===== config.mk =====
export PLATFORM = ihp-sg13g2
export DESIGN_NAME = dfd_list_sched
export DESIGN_NICKNAME = d
export VERILOG_FILES = /design/src/rtl/dfd_list_sched.sv
export SDC_FILE = /design/constraint.sdc
export NUM_CORES = 1
export LEC_CHECK = 0
export BUFFER_PORTS_ARGS = -buffer_cell sg13g2_buf_2
export CORE_MARGIN = 24
export CORE_UTILIZATION = 35
export CTS_CLUSTER_DIAMETER = 200
export DETAILED_ROUTE_END_ITERATION = 10
export SYNTH_ARGS = -nofsm -noshare
export SYNTH_HDL_FRONTEND = slang
export SYNTH_SLANG_ARGS = --single-unit

===== constraint.sdc =====
create_clock -name CLOCK_50 -period 1.69 [get_ports CLOCK_50]
set_clock_uncertainty 0.1 [all_clocks]
set_input_delay 0.338 -clock CLOCK_50 [delete_from_list [all_inputs] [get_ports CLOCK_50]]
set_output_delay 0.338 -clock CLOCK_50 [all_outputs]
set_load 0.005 [all_outputs]

===== src/rtl/dfd_list_sched.sv =====
// Round-robin scheduler sharing one list-producing dfd_* function between N requesters.
// Grants one requester, runs the call handshake, then streams elements to it with back-pressure.
module dfd_list_sched #(
    parameter int N       = 2,
    parameter int AW      = 8,
    parameter int DW      = 8,
    parameter int TIMEOUT = 1023
) (
    input  logic            CLOCK_50,
    input  logic            reset,
    input  logic [N-1:0]    cl_start,
    input  logic [N*AW-1:0] cl_arg0,
    input  logic [N*AW-1:0] cl_arg1,
    output logic [N-1:0]    cl_busy,
    output logic [DW-1:0]   cl_value,
    output logic [N-1:0]    cl_valid,
    input  logic [N-1:0]    cl_take,
    output logic [N-1:0]    cl_last,
    output logic [N-1:0]    cl_err,
    output logic            fn_ready,
    input  logic            fn_done,
    output logic [AW-1:0]   fn_arg0,
    output logic [AW-1:0]   fn_arg1,
    output logic            fn_req,
    input  logic            fn_ack,
    input  logic [DW-1:0]   fn_value,
    input  logic            fn_value_valid
);
    localparam int IW  = (N > 1) ? $clog2(N) : 1;
    localparam int WDW = (TIMEOUT > 0) ? $clog2(TIMEOUT + 1) : 1;

    typedef enum logic [2:0] {IDLE, CALL, FETCH, DELIVER, FINISH} state_t;

    state_t        state;
    logic [IW-1:0] rr_ptr;
    logic [IW-1:0] owner;
    logic [IW-1:0] pick;
    logic          pick_any;
    int unsigned   cand;
    logic [WDW-1:0] wd;
    logic [WDW:0]   wd_inc;
    logic           wd_expired;

    function automatic logic [N-1:0] hot(input logic [IW-1:0] i);
        hot = '0;
        hot[i] = 1'b1;
    endfunction

    // First pending requester at or above rr_ptr, wrapping past N-1.
    always_comb begin
        pick     = '0;
        pick_any = 1'b0;
        cand     = 0;
        for (int unsigned k = 0; k < N; k++) begin
            cand = int'(rr_ptr) + k;
            if (cand >= N) cand = cand - N;
            if (!pick_any && cl_start[cand[IW-1:0]]) begin
                pick     = cand[IW-1:0];
                pick_any = 1'b1;
            end
        end
    end

    always_comb begin
        wd_inc     = {1'b0, wd} + {{WDW{1'b0}}, 1'b1};
        wd_expired = (TIMEOUT != 0) && (wd_inc == (WDW+1)'(TIMEOUT));
    end

    always_ff @(posedge CLOCK_50) begin
        if (reset) begin
            state    <= IDLE;
            rr_ptr   <= '0;
            owner    <= '0;
            wd       <= '0;
            cl_busy  <= '0;
            cl_valid <= '0;
            cl_last  <= '0;
            cl_err   <= '0;
            cl_value <= '0;
            fn_ready <= 1'b0;
            fn_req   <= 1'b0;
            fn_arg0  <= '0;
            fn_arg1  <= '0;
        end else begin
            // Watchdog ticks only while waiting on the function; each transition below clears it.
            if ((state == CALL || state == FETCH) && !(&wd))
                wd <= wd_inc[WDW-1:0];
            case (state)
                IDLE: begin
                    if (pick_any) begin
                        owner    <= pick;
                        fn_arg0  <= cl_arg0[int'(pick)*AW +: AW];
                        fn_arg1  <= cl_arg1[int'(pick)*AW +: AW];
                        cl_busy  <= hot(pick);
                        fn_ready <= 1'b1;
                        wd       <= '0;
                        state    <= CALL;
                    end
                end
                CALL: begin
                    if (fn_done) begin
                        fn_req <= 1'b1;
                        wd     <= '0;
                        state  <= FETCH;
                    end else if (wd_expired) begin
                        cl_err <= hot(owner);
                        wd     <= '0;
                        state  <= FINISH;
                    end
                end
                FETCH: begin
                    if (fn_ack) begin
                        fn_req <= 1'b0;
                        wd     <= '0;
                        if (fn_value_valid) begin
                            cl_value <= fn_value;
                            cl_valid <= hot(owner);
                            state    <= DELIVER;
                        end else begin
                            cl_last <= hot(owner);
                            state   <= FINISH;
                        end
                    end else if (wd_expired) begin
                        fn_req <= 1'b0;
                        cl_err <= hot(owner);
                        wd     <= '0;
                        state  <= FINISH;
                    end
                end
                DELIVER: begin
                    if (cl_take[owner]) begin
                        cl_valid <= '0;
                        fn_req   <= 1'b1;
                        wd       <= '0;
                        state    <= FETCH;
                    end
                end
                FINISH: begin
                    cl_last  <= '0;
                    cl_err   <= '0;
                    cl_busy  <= '0;
                    fn_ready <= 1'b0;
                    wd       <= '0;
                    rr_ptr   <= (owner == IW'(N - 1)) ? '0 : owner + IW'(1);
                    state    <= IDLE;
                end
                default: state <= IDLE;
            endcase
        end
    end
endmodule


==> flow_summary_export.csv, run 1 <==
group,metric,value,unit
outcome,status,"complete, no violations",
worst_setup_path,worst-path-stages,6,
cts,cts_tree,"done",
worst_setup_path,crit_type,"reg2reg",
detailed_routing,wl,9.82,mm
detailed_routing,via_count,2215,
timing,clock.fmax,0.671,GHz
synthesis,synth_cells,266,
worst_setup_path,rr_endpoint,"wd[7]$_SDFF_PP0_",
worst_setup_path,cp-endpoint,"wd[7]$_SDFF_PP0_",
timing,holdWs,161,ps
timing,worst_pin_slew,320,ps
worst_setup_path,critical_path.top_delay_family,"simple AND/OR/NAND/NOR gates",
floorplanning,fp-row-count,29,
global_routing,overflow,0,
global_routing,first_global_vias,2251,
synthesis,syn_area_per_cell,16.6,um2
cts,clock_latency,230,ps
floorplanning,tapCellCount,0,
timing,rsz0062_at_grt,"false",
timing,max_slew_margin,0.872,
cts,path_clk_slew,50,ps
worst_setup_path,startpoint,"state[1]$_SDFFE_PP0P_",
global_routing,grt_max_degree,9,
worst_setup_path,rr_worst_depth,6,
cts,cts_buffer_depth,2,
timing,finalCritPeriodShare,0.882,
worst_setup_path,slowest_delay,300,ps
timing,final_hold_viol_count,0,
finish,fin_nets,461,
global_routing,track_usage,0.0523,
placed_design,dpl.hpwl,8.21,mm
cts,cts_max_level,3,
finish,drive_above_1_share,0.228,
floorplanning,pin_count,83,
detailed_routing,initialDrtViolationCount,88,
worst_setup_path,cp_max_fo,6,
cts,cts_made_buffers,9,
worst_setup_path,timing.rr.start,"state[1]$_SDFFE_PP0P_",
timing,finalSetupTns,0,ps
worst_setup_path,critPathSlowestCell,"nand3_1",
detailed_routing,drtPass1Iterations,4,
cts,cts_resized,0,
worst_setup_path,cp.required,1710,ps
synthesis,ys_ff_latch,49,
detailed_routing,post_drt_wl_per_cell,23.5,um
placed_design,io_buffer_count,82,
finish,antennaDiodeCount,0,
worst_setup_path,path_cells,"buf_1 > xor2_1 > nand3_1 > nor3_2 > mux2_1 > nor2b_1",
cts,root_buffer,"buf_4",
synthesis,ys_seq_area_frac,0.542,
flow_run,max_cap_viol_count,0,
detailed_routing,postRouteAntennaNets,0,
cts,hold_buffers,0,
finish,syn2layout_area_growth,27.6,%
worst_setup_path,crit_buf_inv,1,
detailed_routing,drc,0,
detailed_routing,vias_per_cell,5.31,
timing,slew_violations,0,
min_path,hold_class,"in2reg",
floorplanning,core,12300,um2
cts,cts_num_sinks,49,
floorplanning,dieArea,25700,um2
floorplanning,die_w,160,um
synthesis,syn_area,4430,um2
worst_setup_path,cp-end-kind,"register",
cts,post-cts-setup-buffers,0,
worst_setup_path,r2r_setup_slack,200,ps
timing,finalSetupViolations,0,
global_routing,grt_first_pass_wirelength,14.9,mm
global_routing,antenna_found_initial,0,
synthesis,ys.warnings.count,1,
floorplanning,fp.dieH,160,um
synthesis,synth_cell_types,33,
worst_setup_path,crit_arrival,1520,ps
worst_setup_path,worstSetupStartpointType,"register",
power,p_per_area,430,nW/um2
placed_design,gp_congestion,0.555,
timing,drv_fanout,0,
timing,fin_crit,1490,ps
floorplanning,start_util,0.360,
power,p_leak,0.436,uW
power,irDropWorstVdd,0.00311,V
[through the flow]
step	instances	util	setup WS [ps]	area, um2	power [uW]
final	417	0.459	199	5650	2430
after global routing	417	0.459	59.1	5650	2530
after CTS	417	0.459	190	5650	2450
after global placement	401	0.445	240	5480	1970
after detailed placement	401	0.445	205	5480	1970
after floorplan	314	-	476	4780	1860
[how the worst min path moves through the flow]
stage	startpoint	end	cells past startpoint
2_1_floorplan	cl_last[0]$_SDFFE_PP0P_	cl_last[0]$_SDFFE_PP0P_	2
3_3_place_gp	cl_valid[1]$_SDFFE_PP0P_	cl_valid[1]$_SDFFE_PP0P_	2
3_5_place_dp	cl_last[0]$_SDFFE_PP0P_	cl_last[0]$_SDFFE_PP0P_	2
4_1_cts	reset	fn_req$_SDFFE_PP0P_	2
5_1_grt	cl_arg0[0]	fn_arg0[0]$_SDFFE_PP0P_	3
6_report	reset	fn_req$_SDFFE_PP0P_	2
[logic make-up (layout without fill, tap and decap cells)]
| group | count (synthesis) | after routing | synth area share |
|---|---|---|---|
| simple gates | 119 | 119 | 0.230 |
| compound gates | 62 | 62 | 0.138 |
| flops | 49 | 49 | 0.542 |
| buf+inv | 26 | 129 | 0.0553 |
| xor+xnor | 5 | 5 | 0.0164 |
| mux | 4 | 4 | 0.0164 |
| other cells | 1 | 49 | 0.00164 |
[sequential cells by signal, summed over array words and instances (netlist names)]
name and cells:
cl_valid 2, cl_busy 2, fn_ready 1, state 3, owner 1, rr_ptr 1
wd 10, fn_arg0 8, cl_err 2, cl_value 8, fn_req 1, cl_last 2
fn_arg1 8
[worst register-to-register path, stage delays in order (launching register included)]
cell and delay (ps):
dfrbpq_1 250, buf_1 140, xor2_1 220, nand3_1 300, nor3_2 130, mux2_1 180
nor2b_1 70
[layer usage]
layer,wire length (um),up-vias,GRT usage
Metal2,5560,981,0.138
Metal4,142,0,0
Metal3,4120,32,0.0784
Metal5,0,-,0
Metal1,-,1202,-
[synthesized netlist by cell type]
| library cell | number | area (um2) |
|---|---|---|
| buf_1 | 6 | 43.5 |
| nor4_2 | 1 | 21.8 |
| and4_1 | 1 | 14.5 |
| nor3_2 | 1 | 16.3 |
| a21oi_2 | 1 | 14.5 |
| nor3_1 | 15 | 136 |
| nor2b_1 | 6 | 54.4 |
| buf_4 | 3 | 43.5 |
| a21oi_1 | 39 | 354 |
| buf_2 | 3 | 27.2 |
| nand4_1 | 1 | 10.9 |
| or4_1 | 1 | 14.5 |
| dfrbpq_1 | 49 | 2400 |
| and2_1 | 2 | 18.1 |
| nand3_1 | 6 | 54.4 |
| nand2b_1 | 7 | 63.5 |
| xor2_1 | 1 | 14.5 |
| nor4_1 | 2 | 21.8 |
| o21ai_1 | 2 | 18.1 |
| tiehi | 1 | 7.26 |
| or3_1 | 2 | 25.4 |
| buf_8 | 3 | 70.8 |
| and3_1 | 4 | 50.8 |
| mux2_1 | 4 | 72.6 |
| nand2_1 | 45 | 327 |
| or2_1 | 1 | 9.07 |
| nand3b_1 | 1 | 12.7 |
| a22oi_1 | 17 | 184 |
| xnor2_1 | 4 | 58.1 |
| inv_1 | 11 | 59.9 |
| a221oi_1 | 1 | 14.5 |
| nor2_1 | 23 | 167 |
| a21o_1 | 2 | 25.4 |
[power breakdown]
group          switching [uW]  internal (uW)  total, uW
sequential               27.1           1650       1670
combinational             158            123        280
clock                     264            209        474
[cell usage in the layout (no fill, tap or decap), types with 2 or more instances in the layout]
master    count
mux2_1        4
buf_1        19
a21o_1        2
nand2_1      45
inv_1        18
a21oi_1      39
and2_1        2
o21ai_1       2
nor2b_1       6
buf_2        83
nand2b_1      7
xnor2_1       4
nor3_1       15
tiehi        49
nor2_1       23
a22oi_1      17
or3_1         2
buf_4         9
nand3_1       6
dfrbpq_1     49
and3_1        4
nor4_1        2
[area by class of cell]
class	count	area (um2)
Clock buffer	9	131
Multi-Input combinational cell	190	1770
Inverter	11	59.9
Tie cell	49	356
Fill cell	762	6660
Timing Repair Buffer	102	891
Clock inverter	7	38.1
Sequential cell	49	2400
Power figures use the tool's default switching activity.
==> inputs of run 2 (changes only) <==
--- a/config.mk
+++ b/config.mk
@@ -6,10 +6,13 @@
 export NUM_CORES = 1
 export LEC_CHECK = 0
 export BUFFER_PORTS_ARGS = -buffer_cell sg13g2_buf_2
+export CELL_PAD_IN_SITES_DETAIL_PLACEMENT = 1
+export CELL_PAD_IN_SITES_GLOBAL_PLACEMENT = 2
 export CORE_MARGIN = 24
-export CORE_UTILIZATION = 35
+export CORE_UTILIZATION = 33
 export CTS_CLUSTER_DIAMETER = 200
 export DETAILED_ROUTE_END_ITERATION = 10
+export PLACE_DENSITY_LB_ADDON = 0.1
 export SYNTH_ARGS = -nofsm -noshare
 export SYNTH_HDL_FRONTEND = slang
 export SYNTH_SLANG_ARGS = --single-unit
==> run 2 against run 1 <==
Against the previous run:
- cell area up 0.19%
- cell count rose by 0.24%
- register-to-register slack better by 50 ps
- sequential share of layout area decreased by 0.082 points
- worst hold slack gained 9.0 ps
- critical endpoint unchanged
- first-iteration DRC count decreased by 16%
- critical path depth is the same
==> flow_summary_export.csv, run 2 (same netlist as run 1, synthesis figures left out) <==
group,metric,value,unit
outcome,status,"complete, no violations",
detailed_routing,drc,0,
timing,worst_pin_slew,273,ps
flow_run,max_cap_viol_count,0,
finish,finalCoreUtilization,0.446,
detailed_routing,initialDrtViolationCount,74,
worst_setup_path,worstSetupStartpointType,"register",
power,irDropWorstVdd,0.00731,V
min_path,hold_class,"in2reg",
finish,final_common_cell,"buf_2",
detailed_routing,metal3_length,4.65,mm
global_routing,grt_max_degree,9,
cts,hold_buffers,0,
floorplanning,pin_count,83,
finish,antennaDiodeCount,0,
timing,finalCritPeriodShare,0.855,
worst_setup_path,cp_max_fo,6,
cts,post-cts-setup-buffers,0,
detailed_routing,metal2_length,5.51,mm
detailed_routing,via_count,2151,
timing,max_slew_margin,0.891,
timing,clock.fmax,0.692,GHz
floorplanning,core,12700,um2
cts,cts_tree,"done",
timing,holdWs,170,ps
finish,fillers,930,
cts,cts_resized,0,
global_routing,overflow,0,
detailed_routing,post_drt_wl_per_cell,24.7,um
cts,root_buffer,"buf_4",
global_routing,track_usage,0.0544,
placed_design,io_buffer_count,82,
timing,finalSetupViolations,0,
global_routing,grt_first_pass_wirelength,16.0,mm
detailed_routing,wl_metal4,149,um
worst_setup_path,startpoint,"state[1]$_SDFFE_PP0P_",
finish,design_area,5660,um2
cts,path_clk_slew,60,ps
power,p_per_area,429,nW/um2
worst_setup_path,crit_type,"reg2reg",
cts,cts_num_sinks,49,
cts,cts_buffer_depth,2,
timing,final_hold_viol_count,0,
cts,cts_max_level,3,
placed_design,place_area,5490,um2
timing,slew_violations,0,
timing,fin_crit,1440,ps
power,p_leak,0.421,uW
global_routing,first_global_vias,2428,
floorplanning,tapCellCount,0,
finish,drive_above_1_share,0.232,
floorplanning,fp.dieH,164,um
finish,fin_nets,462,
detailed_routing,postRouteAntennaNets,0,
floorplanning,fp-row-count,29,
timing,rsz0062_at_grt,"false",
floorplanning,die_w,164,um
placed_design,dpl.hpwl,8.49,mm
timing,drv_fanout,0,
finish,top_register,"wd",
cts,clock_latency,230,ps
floorplanning,start_util,0.349,
finish,layout_common_cells,"buf_2, dfrbpq_1, tiehi",
floorplanning,dieArea,26800,um2
worst_setup_path,timing.rr.start,"state[1]$_SDFFE_PP0P_",
detailed_routing,drtPass1Iterations,4,
worst_setup_path,cp-end-kind,"register",
detailed_routing,vias_per_cell,5.15,
global_routing,antenna_found_initial,0,
placed_design,gp_congestion,0.514,
worst_setup_path,cp.required,1700,ps
min_path,worstHoldStart,"fn_value[5]",
finish,syn2layout_area_growth,27.9,%
detailed_routing,wl,10.3,mm
finish,largest_register_ffs,10,
timing,finalSetupTns,0,ps
cts,cts_made_buffers,9,
worst_setup_path,crit_arrival,1460,ps
[run 2: path summary, 6_finish.rpt]
| path | to | slack, ps | depth (start not counted) |
|---|---|---|---|
| max reg2reg | wd[7]$_SDFF_PP0_ | 250 | 6 |
| min reg2reg | cl_last[0]$_SDFFE_PP0P_ | 190 | 2 |
| max | wd[7]$_SDFF_PP0_ | 250 | 6 |
| min | cl_value[5]$_SDFFE_PP0P_ | 170 | 3 |
[run 2: critical path, cell delays in order (launching register included)]
cell and delay (ps):
dfrbpq_1 230, buf_1 140, xor2_1 210, nand3_1 280, nor3_2 120, mux2_1 180
nor2b_1 70
[run 2: final cells by class]
class                   instances  area (um2)  share of cell area
clock buffers                   9         131              0.0231
flip-flops and latches         49        2400               0.424
clock inverters                 7        38.1             0.00673
repair buffers                103         902               0.159
inverters                      11        59.9              0.0106
multi-input cells             190        1770               0.313
tie cells                      49         356              0.0628
[run 2: routing by layer]
| metal | vias up | track usage | part of all wire |
|---|---|---|---|
| Metal5 | - | 0 | 0 |
| Metal1 | 1199 | - | - |
| Metal3 | 17 | 0.0862 | 0.45 |
| Metal2 | 935 | 0.137 | 0.53 |
| Metal4 | 0 | 0 | 0.014 |
[run 2: power by group]
group / switching [uW] / internal [uW]
logic: 157 / 122
registers: 27.0 / 1650
clock network: 265 / 209
[run 2: through the flow]
stage | std cells | setup slack [ps] | power (uW)
floorplan | 314 | 476 | 1860
global placement | 402 | 285 | 1980
detailed placement | 402 | 262 | 1980
CTS | 418 | 237 | 2460
global route | 418 | 120 | 2540
finish | 418 | 246 | 2430
